[src/rtl/pipe_pkg.sv]
`timescale 1ns/1ps
// -----------------------------------------------------------------------------
// pipe_pkg
// Shared definitions for the pipeline skid stage and its users.
//   skid_state_t : occupancy state of a skid stage (EMPTY, ONE, FULL).
//   RV_NOP       : RISC-V canonical NOP (addi x0,x0,0), the usual bubble payload.
// -----------------------------------------------------------------------------
package pipe_pkg;

  typedef enum logic [1:0] {
    EMPTY = 2'd0,
    ONE   = 2'd1,
    FULL  = 2'd2
  } skid_state_t;

  localparam logic [31:0] RV_NOP = 32'h00000013;

endpackage

[src/rtl/pipe_skid_stage.sv]
`timescale 1ns/1ps
// -----------------------------------------------------------------------------
// pipe_skid_stage
// Registered valid/ready pipeline stage with optional 2-entry skid buffer.
//
// Build option (macro PIPE_SKID_STAGE_SKID_EN):
//   defined   : 2-entry skid stage; in_ready comes straight from a register,
//               so there is no out_ready -> in_ready combinational path.
//   undefined : single register; in_ready = !out_valid | out_ready (comb).
//
// Parameters:
//   WIDTH     : payload width in bits (>= 1).
//   NOP_VALUE : payload stored instead of in_data when in_nop is set on push.
//
// Ports:
//   clk       in   clock, rising edge
//   reset     in   asynchronous active-high reset (empties the stage)
//   flush     in   synchronous kill of all held entries
//   in_valid  in   producer offers in_data
//   in_ready  out  stage accepts this cycle
//   in_nop    in   store NOP_VALUE instead of in_data
//   in_data   in   producer payload [WIDTH]
//   out_valid out  out_data holds a valid entry
//   out_ready in   consumer takes out_data this cycle
//   out_data  out  oldest held payload, registered [WIDTH]
//   level     out  number of held entries (0..2)
// -----------------------------------------------------------------------------
module pipe_skid_stage #(
  parameter int               WIDTH     = 160,
  parameter logic [WIDTH-1:0] NOP_VALUE = '0
) (
  input  logic             clk,
  input  logic             reset,
  input  logic             flush,
  input  logic             in_valid,
  output logic             in_ready,
  input  logic             in_nop,
  input  logic [WIDTH-1:0] in_data,
  output logic             out_valid,
  input  logic             out_ready,
  output logic [WIDTH-1:0] out_data,
  output logic [1:0]       level
);
  import pipe_pkg::*;

  skid_state_t      state_r;
  logic [WIDTH-1:0] main_r;      // oldest entry, drives out_data
  logic             out_valid_r;
  logic [1:0]       level_r;
  logic             push_s;
  logic             pop_s;
  logic [WIDTH-1:0] payload_s;

`ifdef PIPE_SKID_STAGE_SKID_EN
  logic [WIDTH-1:0] skid_r;      // second entry, only used in FULL
  logic             in_ready_r;

  // Ready is a flop: high unless both entries are occupied.
  assign in_ready = in_ready_r;
`else
  // Single register: can accept when empty or when the held entry leaves now.
  assign in_ready = ~out_valid_r | out_ready;
`endif

  // Handshake qualifiers and bubble substitution.
  assign push_s    = in_valid & in_ready;
  assign pop_s     = out_valid_r & out_ready;
  assign payload_s = in_nop ? NOP_VALUE : in_data;

  assign out_valid = out_valid_r;
  assign out_data  = main_r;
  assign level     = level_r;

  // Occupancy FSM and data registers; reset beats flush, flush beats push/pop.
  always_ff @(posedge clk or posedge reset) begin
    if (reset) begin
      state_r     <= EMPTY;
      main_r      <= '0;
      out_valid_r <= 1'b0;
      level_r     <= 2'd0;
`ifdef PIPE_SKID_STAGE_SKID_EN
      skid_r      <= '0;
      in_ready_r  <= 1'b1;
`endif
    end else if (flush) begin
      // A pop in this cycle already handed main_r to the consumer; a push is
      // dropped simply by not capturing it.
      state_r     <= EMPTY;
      out_valid_r <= 1'b0;
      level_r     <= 2'd0;
`ifdef PIPE_SKID_STAGE_SKID_EN
      in_ready_r  <= 1'b1;
`endif
    end else begin
      case (state_r)
        EMPTY: begin
          if (push_s) begin
            main_r      <= payload_s;
            state_r     <= ONE;
            out_valid_r <= 1'b1;
            level_r     <= 2'd1;
          end
        end
        ONE: begin
          if (push_s && pop_s) begin
            // Streaming: the new entry replaces the one leaving.
            main_r <= payload_s;
          end else if (push_s) begin
`ifdef PIPE_SKID_STAGE_SKID_EN
            // Consumer stalled: park the new entry behind the oldest one.
            skid_r     <= payload_s;
            state_r    <= FULL;
            level_r    <= 2'd2;
            in_ready_r <= 1'b0;
`else
            // Unreachable: in_ready equals out_ready while holding an entry.
            state_r    <= ONE;
`endif
          end else if (pop_s) begin
            state_r     <= EMPTY;
            out_valid_r <= 1'b0;
            level_r     <= 2'd0;
          end
        end
`ifdef PIPE_SKID_STAGE_SKID_EN
        FULL: begin
          // No push possible here (in_ready_r is low).
          if (pop_s) begin
            main_r     <= skid_r;
            state_r    <= ONE;
            level_r    <= 2'd1;
            in_ready_r <= 1'b1;
          end
        end
`endif
        default: begin
          // Illegal encoding: recover to a clean empty stage.
          state_r     <= EMPTY;
          out_valid_r <= 1'b0;
          level_r     <= 2'd0;
`ifdef PIPE_SKID_STAGE_SKID_EN
          in_ready_r  <= 1'b1;
`endif
        end
      endcase
    end
  end

endmodule

[config.mk]
export PLATFORM = ihp-sg13g2
export DESIGN_NAME = pipe_skid_stage
export DESIGN_NICKNAME = d
export VERILOG_FILES = /design/src/rtl/pipe_pkg.sv /design/src/rtl/pipe_skid_stage.sv
export SDC_FILE = /design/constraint.sdc
export NUM_CORES = 1
export LEC_CHECK = 0
export ABC_AREA = 1
export BUFFER_PORTS_ARGS = -buffer_cell sg13g2_buf_2
export CAP_MARGIN = 10
export CORE_MARGIN = 20
export CORE_UTILIZATION = 30
export CTS_CLUSTER_DIAMETER = 120
export DETAILED_ROUTE_END_ITERATION = 8
export PLACE_DENSITY = 0.65
export SETUP_SLACK_MARGIN = 0.3
export SLEW_MARGIN = 0
export SYNTH_ARGS = -nofsm -noshare
export SYNTH_HDL_FRONTEND = slang
export SYNTH_SLANG_ARGS = --single-unit
[constraint.sdc]
create_clock -name clk -period 4 [get_ports clk]
set_clock_uncertainty 0.05 [all_clocks]
set_input_delay 0.6 -clock clk [delete_from_list [all_inputs] [get_ports clk]]
set_output_delay 0.6 -clock clk [all_outputs]
set_load 0.01 [all_outputs]
# --- Word level (Yosys, flattened, before mapping) ---
# Index checks and enable logic that the tools add are counted.
word_totals:
  reg_bits: 165
  output_inout_bits: 164
op_classes:
  n_eq_ne: 8
  mux: 20
  bitwise_logic: 5
  reduce_logical: 6
ops:
  columns: ["op", "count"]
  rows:
  - ["$mux W160", 3]
  - ["$pmux W160 S2", 1]
  - ["$mux W2", 8]
  - ["$ne A3 B3 Y1 const B", 4]
  - ["$pmux W2 S2", 2]
  - ["$reduce_and A4 Y1", 2]
  - ["$mux W1", 5]
  - ["$ne A2 B2 Y1 const B", 2]
  - ["$ne A4 B4 Y1 const B", 1]
  - ["$reduce_and A3 Y1", 1]
  - ["$and A1 B1 Y1", 2]
  - ["$eq A2 B1 Y1 const B", 1]
  - ["$logic_not A2 Y1", 1]
  - ["$not A1 Y1", 2]
  - ["$pmux W1 S2", 1]
  - ["$reduce_bool A2 Y1", 1]
  - ["$logic_and A1 B1 Y1", 1]
  - ["$or A1 B1 Y1", 1]

# --- Depth between registers and ports, before layout ---
# Gate-level depths: netlist of run 1.
logic_depth:
  depth_word: 7
  mapped_depth: 9

# --- Least setup slack after synthesis of run 1 ---
# Ideal clock, no wire load.
synth_timing:
  path_kind: "in2reg"
  startpoint: "input out_ready"
  endpoint: "register main_r[100] (netlist: out_data[100])"
  setup_ps: 119
  t_arrival_ps: 1208
  required_time_ps: 3831
  slack_ps: 2623
  cell_stages: 9
  n_path_buf: 4
  cell_sequence: "inv_2 -> a21oi_1 -> buf_4 -> nand3_1 -> buf_4 -> buf_8 -> buf_8 -> nand2_1 -> nand2_1"
synth_via:
  elab_chain_cells: 5
  word_cells_on_any_way: 7
  cone_classes: "eq/ne (2); bitwise (3); reduce/logical (2)"
synth_lines:
  columns: ["item", "line_no", "text"]
  rows:
  - ["from (decl)", "pipe_skid_stage.sv:40", "input logic out_ready,"]
  - ["$or A1 B1 Y1", "pipe_skid_stage.sv:62", "assign in_ready = ~out_valid_r | out_ready;"]
  - ["$and A1 B1 Y1", "pipe_skid_stage.sv:66", "assign push_s = in_valid & in_ready;"]
  - ["$logic_and A1 B1 Y1", "pipe_skid_stage.sv:105", "if (push_s && pop_s) begin"]
  - ["$ne A2 B2 Y1 (no line)", null, null]
  - ["$reduce_and A4 Y1 (no line) (*)", null, null]
  - ["to (signal assigned)", "pipe_skid_stage.sv:98", "main_r <= payload_s;"]
  - ["to (signal assigned)", "pipe_skid_stage.sv:107", "main_r <= payload_s;"]
  - ["to (decl)", "pipe_skid_stage.sv:47", "logic [WIDTH-1:0] main_r;"]
# Mark *: on every way between the ends. The rest lies on a longest branch, timed or not.
# A chain may end at the register's enable or synchronous reset.

# --- Worst setup path in the final report of run 1 ---
layout_timing:
  startpoint: "input out_ready"
  endpoint: "register main_r[71] (netlist: out_data[71])"
# Same word-level chain as after synthesis.

==> reports/metrics.csv, run 1 <==
stage,metric,value,unit
run_status,outcome,finished with violations,
run_status,violations in the final reports,max-fanout violations,
yosys,share of cell area taken by muxes after synthesis,0,%
floorplan,Die Span X,260,µm
yosys,Post-synth top cells,"325 x nand2_1, 162 x dfrbpq_1, 161 x nor2b_1, 160 x nand4_1, 46 x buf_1",
place,# port buffers,328,
route,drt drc,0,
yosys,Yosys reg bits,162,
clock_tree,clock slew at the register clock pins of the worst setup and hold paths,0.03,ns
floorplan,I/O pins,330,
yosys,largest area contributor in the netlist,dfrbpq_1,
cells_and_area,diode count,0,
yosys,simple-gate share of the synthesized area,38.7,%
setup_path,worst path required time,4.19,ns
yosys,cell count after synthesis,913,
pwr,total chip power,5.13,mW
yosys,area fraction in compound gates after synthesis,0.0624,%
floorplan,Die H,260,µm
setup_path,endpoint kind of the worst setup timing path,flip-flop,
yosys,post-synthesis net count,1079,
clock_tree,deepest level of the CTS H-tree,5,
sta,relative max-transition margin,81.9,%
route,Pre-antenna DRT Iters,5,
route,antenna-violating nets left,0,
pwr,largest vdd supply drop,0.00728,V
setup_path,CP bufs+invs,8,
place,detailed placement HPWL,33500,µm
floorplan,standard cell core area,0.0474,mm²
job,maxcap violations,0,
floorplan,Std-Cell Rows,57,
setup_path,cell family with the largest share of critical-path delay,buffers and inverters,
yosys,cell with the most instances after synthesis,nand2_1,
yosys,dominant combinational cell family by area after synthesis,simple AND/OR/NAND/NOR gates,
global_routing,remaining global-route overflow,0,
yosys,share of the synthesized area in the top cell type,54.6,%
global_routing,maximum number of pins on one net before global-route repair,17,
sta,final hold violations,0,
pwr,static power due to leakage,1870,nW
clock_tree,buffer depth of the longest clock path,3,
setup_path,cells along the critical path,"buf_2, inv_2, a21oi_1, buf_1, buf_1, buf_1, buf_1, buf_1, buf_1, nand4_1, nand2_1",
route,routed len/inst,30.0,µm
route,routed via count,7657,
setup_path,flop-to-flop setup slack,1.99,ns
setup_path,standard cell with the maximum stage delay on the critical path,buf_1,
clock_tree,number of CTS-inserted buffers,49,
yosys,share of synthesized area occupied by flip-flops and latches,54.6,%
floorplan,initial standard-cell utilization of the core,30.7,%
sta,Final Slew Violations,0,
clock_tree,Post CTS Setup Buffer Count,0,
cells_and_area,area grow syn2layout,32.2,%
clock_tree,clock tree from TritonCTS,done,
setup_path,Critical Setup Path Class,input pin to flip-flop,
clock_tree,clock tree sinks,162,
floorplan,tap cell count,0,
yosys,cell area after synthesis,0.0145,mm²
pwr,power density over cell area,267,mW/mm²
sta,achievable clock frequency,490,MHz
sta,final total negative setup slack,0,ns
floorplan,die area,0.0677,mm²
global_routing,wire length of the first global-routing pass,60200,µm
sta,unrepaired setup endpoints after global routing,no,
yosys,number of warnings printed during yosys synthesis,1,
route,Metal2 layer wirelength in the final routing,20300,µm
route,total length of routed Metal3 wires,19700,µm
sta,final setup fails,0,
cells_and_area,Final nets,1522,
cells_and_area,share of cells above drive strength 1,28.2,%
hold_path,Min-Delay Path Class,flip-flop to flip-flop,
setup_path,kind of start point of the critical path,input pin,
sta,number of max-fanout violations in the final report,1,
global_routing,total global-route track usage,7.75,%
place,final weighted congestion in routability-driven placement,0.632,
global_routing,number of global-route vias before repair,8221,
clock_tree,insertion delay of the later-clocked pin in the worst-skew pair,0.36,ns
clock_tree,Clock Tree Root,buf_8,
sta,slew at the pin closest to its max-slew limit,0.453,ns
yosys,average instance area after synthesis,15.9,µm²
clock_tree,number of cells upsized or downsized after cts,0,
yosys,dominant register cell in the synthesized netlist,dfrbpq_1,
setup_path,most frequent cell on the critical path,buf_1,
route,aggregate routed wire length,40600,µm
route,Routed Metal4 length,613,µm
route,post-detailed-route via-to-cell ratio,5.65,
clock_tree,Post-CTS Hold Buffers,0,
route,drt first-iter violations,321,
setup_path,"Largest stage delay, worst path",0.21,ns
yosys,xor/xnor share of the synthesized area,0,%
sta,Hold Worst Slack,0.233,ns
global_routing,antenna violations before repair,0,
setup_path,largest fanout on the critical path,8,
yosys,main area contributors after synthesis,"dfrbpq_1 55%, nand2_1 16%, nand4_1 12%, nor2b_1 10%, buf_1 2.3%",
sta,Period minus WS final,2.04,ns
setup_path,arrival time at the worst endpoint,2.23,ns
sta,final clock period utilization by the worst path,51.0,%
yosys,count of cell types in the netlist,16,
## worst min-delay path, cell delays in order, from the launching register on
cell	delay, ns
dfrbpq_1	0.17
nand2_1	0.04
nand2_1	0.04
## layout make-up
type,count,area [µm²]
clock inverters,2,10.9
tie cells,1,7.26
repair buffers,483,4110
inverters,4,29.0
multi-input cells,655,5640
fillers,3004,28100
clock buffers,49,1500
flip-flops and latches,162,7940
## metal layers
metal | GRT usage [%] | share of wire, % | vias to the layer above
Metal1 | - | - | 4046
Metal2 | 17.7 | 50 | 3506
Metal3 | 13.6 | 48 | 105
Metal4 | 0 | 1.5 | 0
Metal5 | 0 | 0 | -
## stage by stage
stage          setup WS [ns]  utilization [%]  cells  instance area [µm²]
6_report                1.96             40.6   1356                19200
5_1_grt                 1.84             40.6   1356                19200
4_1_cts                 1.99             40.6   1356                19200
3_5_place_dp            1.62             37.4   1305                17700
3_3_place_gp            1.64             37.4   1305                17700
2_1_floorplan          0.386                -    913                14500
## layout by cell type (no fill, tap or decap), drive strengths merged
master	netlist	layout
nand3	3	3
dfrbpq	162	162
nand4	160	160
a21oi	1	1
inv	4	6
nor2b	161	161
buf	91	532
nor2	4	4
nand2	326	326
tielo	1	1
## power by group
| part | internal, mW | total, mW | switching, mW |
|---|---|---|---|
| registers | 2.57 | 2.67 | 0.105 |
| logic | 0.320 | 0.723 | 0.403 |
| clock network | 1.19 | 1.73 | 0.544 |
| total | 4.08 | 5.13 | 1.05 |
## logic make-up after synthesis
logic type / Yosys count
AND/OR/NAND/NOR: 654
flip-flops: 162
buffers and inverters: 95
AO/OA/AOI/OAI: 1
other: 1
## registers in the layout, indices dropped and copies added, names as in the netlist
name / count
out_data: 160
out_valid: 1
state_r: 1
## worst paths after layout
kind                       cells after the start           from            end
hold reg to reg                                2  out_data[102]  out_data[102]
max in group asynchronous                      6          reset  out_data[103]
min in group asynchronous                      2          reset    out_data[3]
hold / removal                                 2  out_data[102]  out_data[102]
setup / recovery                              11      out_ready   out_data[71]
setup reg to reg                              10      out_valid   out_data[71]
Note: power is estimated with default switching activity, not from simulation.
==> run 2, diff against run 1 <==
--- a/config.mk
+++ b/config.mk
@@ -5,14 +5,14 @@
 export SDC_FILE = /design/constraint.sdc
 export NUM_CORES = 1
 export LEC_CHECK = 0
-export ABC_AREA = 1
+export ABC_AREA = 0
 export BUFFER_PORTS_ARGS = -buffer_cell sg13g2_buf_2
 export CAP_MARGIN = 10
 export CORE_MARGIN = 20
 export CORE_UTILIZATION = 30
 export CTS_CLUSTER_DIAMETER = 120
 export DETAILED_ROUTE_END_ITERATION = 8
-export PLACE_DENSITY = 0.65
+export PLACE_DENSITY = 0.66
 export SETUP_SLACK_MARGIN = 0.3
 export SLEW_MARGIN = 0
 export SYNTH_ARGS = -nofsm -noshare
==> constraint.sdc (replaced) <==
create_clock -name clk -period 1.9 [get_ports clk]
set_clock_uncertainty 0.05 [all_clocks]
set_input_delay 0.285 -clock clk [delete_from_list [all_inputs] [get_ports clk]]
set_output_delay 0.285 -clock clk [all_outputs]
set_load 0.01 [all_outputs]
==> run 2 against run 1 <==
The run still ends with max-fanout violations unresolved. Die area shrank 7.6%. Via count shrank 32%. First-iteration DRC count shrank 47%. Area after synthesis shrank 9.0%. Final cell count shrank 29%. Total power grew 110%. Setup slack lost 1.5 ns. Utilization grew 0.60 points. Global-route usage shrank 1.2 points. Combinational power grew 100%. Critical endpoint is now out_data[15].
==> reports/metrics.csv, run 2 <==
stage,metric,value,unit,change
route,Pre-antenna DRT Iters,4,,-1
clock_tree,deepest level of the CTS H-tree,5,,unchanged
place,final weighted congestion in routability-driven placement,0.604,,-4.5%
pwr,Comb power frac,13.5,%,-0.6 points
clock_tree,Post CTS Setup Buffer Count,0,,unchanged
yosys,average instance area after synthesis,24.8,µm²,+56%
cells_and_area,most frequent standard cell in the layout excluding fill and tap cells,buf_2,,
pwr,Flop pwr share,52.7,%,+0.6 points
cells_and_area,diode count,0,,unchanged
yosys,cell with the most instances after synthesis,dfrbpq_1,,
cells_and_area,area grow syn2layout,33.3,%,
sta,number of max-fanout violations in the final report,1,,unchanged
clock_tree,number of CTS-inserted buffers,49,,unchanged
pwr,Internal Dissipation,8.75,mW,+110%
setup_path,largest fanout on the critical path,8,,unchanged
pwr,static power due to leakage,1720,nW,-8.0%
clock_tree,clock slew at the register clock pins of the worst setup and hold paths,0.03,ns,about the same
setup_path,arrival time at the worst endpoint,1.68,ns,-0.55 ns
sta,worst setup margin,0.422,ns,-1.54 ns
route,post-detailed-route via-to-cell ratio,5.37,,-5.0%
sta,achievable clock frequency,676,MHz,
place,detailed placement HPWL,26500,µm,-21%
cells_and_area,most frequent cells in the layout,"339 x buf_2, 162 x dfrbpq_1, 161 x nor2b_1",,
sta,relative max-transition margin,90.5,%,+8.6 points
global_routing,number of global-route vias before repair,6055,,-26%
clock_tree,insertion delay of the later-clocked pin in the worst-skew pair,0.36,ns,about the same
yosys,dominant register cell in the synthesized netlist,dfrbpq_1,,
run_status,outcome,finished with violations,,
yosys,number of warnings printed during yosys synthesis,1,,unchanged
route,Metal2 layer wirelength in the final routing,14500,µm,-29%
cells_and_area,Final nets,1133,,-26%
global_routing,maximum number of pins on one net before global-route repair,17,,unchanged
yosys,main area contributors after synthesis,"dfrbpq_1 60%, mux2_1 22%, nor2b_1 11%, buf_16 3.8%, buf_8 1.2%",,
pwr,power density over cell area,605,mW/mm²,+130%
place,number of instances in the placed design,915,,-30%
pwr,switching part of the total power,18.1,%,-2.4 points
route,total length of routed Metal3 wires,17400,µm,-12%
yosys,share of the synthesized area in the top cell type,60.0,%,+5.4 points
yosys,Post-synth top cells,"162 x dfrbpq_1, 161 x nor2b_1, 160 x mux2_1, 18 x buf_1, 11 x buf_16",,
clock_tree,Post-CTS Hold Buffers,1,,+1
yosys,post-synthesis net count,700,,-35%
clock_tree,buffer depth of the longest clock path,3,,unchanged
route,routed len/inst,33.1,µm,+10%
sta,final clock period utilization by the worst path,77.8,%,
sta,final hold violations,0,,unchanged
clock_tree,clock tree from TritonCTS,done,,
sta,unrepaired setup endpoints after global routing,no,,
clock_tree,number of cells upsized or downsized after cts,0,,unchanged
cells_and_area,area of the multi-input gates,0.00446,mm²,-21%
floorplan,Die H,250,µm,-3.9%
clock_tree,Clock Tree Root,buf_8,,
pwr,net switching power figure,1.94,mW,+84%
pwr,total chip power,10.7,mW,+110%
yosys,cell count after synthesis,534,,-42%
yosys,largest area contributor in the netlist,dfrbpq_1,,
yosys,Yosys reg bits,162,,unchanged
floorplan,Die Span X,250,µm,-3.9%
route,routed via count,5188,,-32%
cells_and_area,"final std cell area, no fill",0.0176,mm²,-8.3%
cells_and_area,area occupied by registers,0.00794,mm²,unchanged
place,placed cell area,0.0161,mm²,-9.1%
place,Post-Place Setup Slack,0.360,ns,-1.26 ns
setup_path,kind of start point of the critical path,input pin,,
global_routing,total global-route track usage,6.58,%,-1.2 points
floorplan,Std-Cell Rows,54,,-5.3%
cells_and_area,share of cells above drive strength 1,41.0,%,+13 points
pwr,largest vdd supply drop,0.00454,V,-38%
setup_path,endpoint kind of the worst setup timing path,flip-flop,,
sta,Final Slew Violations,0,,unchanged
floorplan,tap cell count,0,,unchanged
route,antenna-violating nets left,0,,unchanged
floorplan,I/O pins,330,,unchanged
run_status,violations in the final reports,max-fanout violations,,
sta,final setup fails,0,,unchanged
sta,Period minus WS final,1.48,ns,
yosys,count of cell types in the netlist,18,,+2
route,drt drc,0,,unchanged
floorplan,die area,0.0625,mm²,-7.6%
hold_path,Min-Delay Path Class,input pin to flip-flop,,
clock_tree,clock tree sinks,162,,unchanged
floorplan,standard cell core area,0.0428,mm²,-9.6%
setup_path,worst path required time,2.10,ns,-2.09 ns
route,drt first-iter violations,170,,-47%
sta,final total negative setup slack,0,ns,unchanged
place,# port buffers,328,,unchanged
yosys,cell area after synthesis,0.0132,mm²,-9.0%
setup_path,Critical Setup Path Class,input pin to flip-flop,,
sta,slew at the pin closest to its max-slew limit,0.237,ns,-0.216 ns
job,maxcap violations,0,,unchanged
route,Routed Metal4 length,82,µm,-87%
cells_and_area,number of fillers in the final layout,2541,,-15%
floorplan,initial standard-cell utilization of the core,30.9,%,+0.21 points
global_routing,antenna violations before repair,0,,unchanged
yosys,share of synthesized area occupied by flip-flops and latches,60.0,%,+5.4 points
pwr,part of the total power dissipated in the clock network,33.7,%,about the same
cells_and_area,final cell count without fillers,967,,-29%
global_routing,wire length of the first global-routing pass,45600,µm,-24%
cells_and_area,Largest register FFs,160,,unchanged
route,aggregate routed wire length,32000,µm,-21%
global_routing,remaining global-route overflow,0,,unchanged
==> run 2: area by class of cell <==
class,count,share of cell area (%)
Multi-Input combinational cell,329,25.3
Sequential cell,162,45.0
Clock inverter,2,0.0617
Clock buffer,49,8.52
Tie cell,1,0.0411
Inverter,4,0.165
Timing Repair Buffer,420,21.0
==> run 2: through the flow <==
step / utilization (%) / hold WS, ns
final: 41.2 / 0.0714
after global routing: 41.2 / 0.0330
after CTS: 41.2 / 0.0559
after detailed placement: 37.6 / 0.259
after global placement: 37.6 / 0.258
after floorplan: - / 0.266
==> run 2: metal layers <==
metal	vias up	part of all wire (%)	GRT usage [%]
Metal3	23	54	12.9
Metal1	2777	-	-
Metal4	2	0.26	0
Metal5	-	0.066	0
Metal2	2386	45	13.4
==> run 2: final timing paths <==
| path | from | slack (ns) | end | depth (start not counted) |
|---|---|---|---|---|
| setup / recovery | flush | 0.42 | out_data[15] | 7 |
| hold / removal | in_valid | 0.07 | state_r[0] | 3 |
| setup reg to reg | out_valid | 0.51 | out_data[15] | 6 |
| hold reg to reg | out_data[5] | 0.26 | out_data[5] | 1 |
| max in group asynchronous | reset | 1.12 | out_data[141] | 5 |
| min in group asynchronous | reset | 0.12 | out_data[25] | 2 |
==> run 2: worst max-delay path: stages <==
cell,delay [ns]
dlygate4sd3_1,0.36
buf_2,0.09
nor4_2,0.17
buf_1,0.19
buf_1,0.20
buf_2,0.19
mux2_1,0.19
==> run 2: power by group through the flow <==
stage | clock (mW) | combinational (mW) | sequential, mW
6_report | 3.60 | 1.45 | 5.63
2_1_floorplan | 0 | 0.647 | 5.74
3_3_place_gp | 0 | 1.45 | 5.67
3_5_place_dp | 0 | 1.46 | 5.66
5_1_grt | 3.83 | 1.56 | 5.68
4_1_cts | 3.67 | 1.46 | 5.64
==> run 2: cell families after synthesis <==
| group | count (synthesis) | share of synthesized area (%) |
|---|---|---|
| compound gates | 3 | 0.247 |
| buf+inv | 42 | 6.32 |
| flops | 162 | 60.0 |
| mux | 160 | 21.9 |
| other cells | 1 | 0.0548 |
| simple gates | 166 | 11.5 |
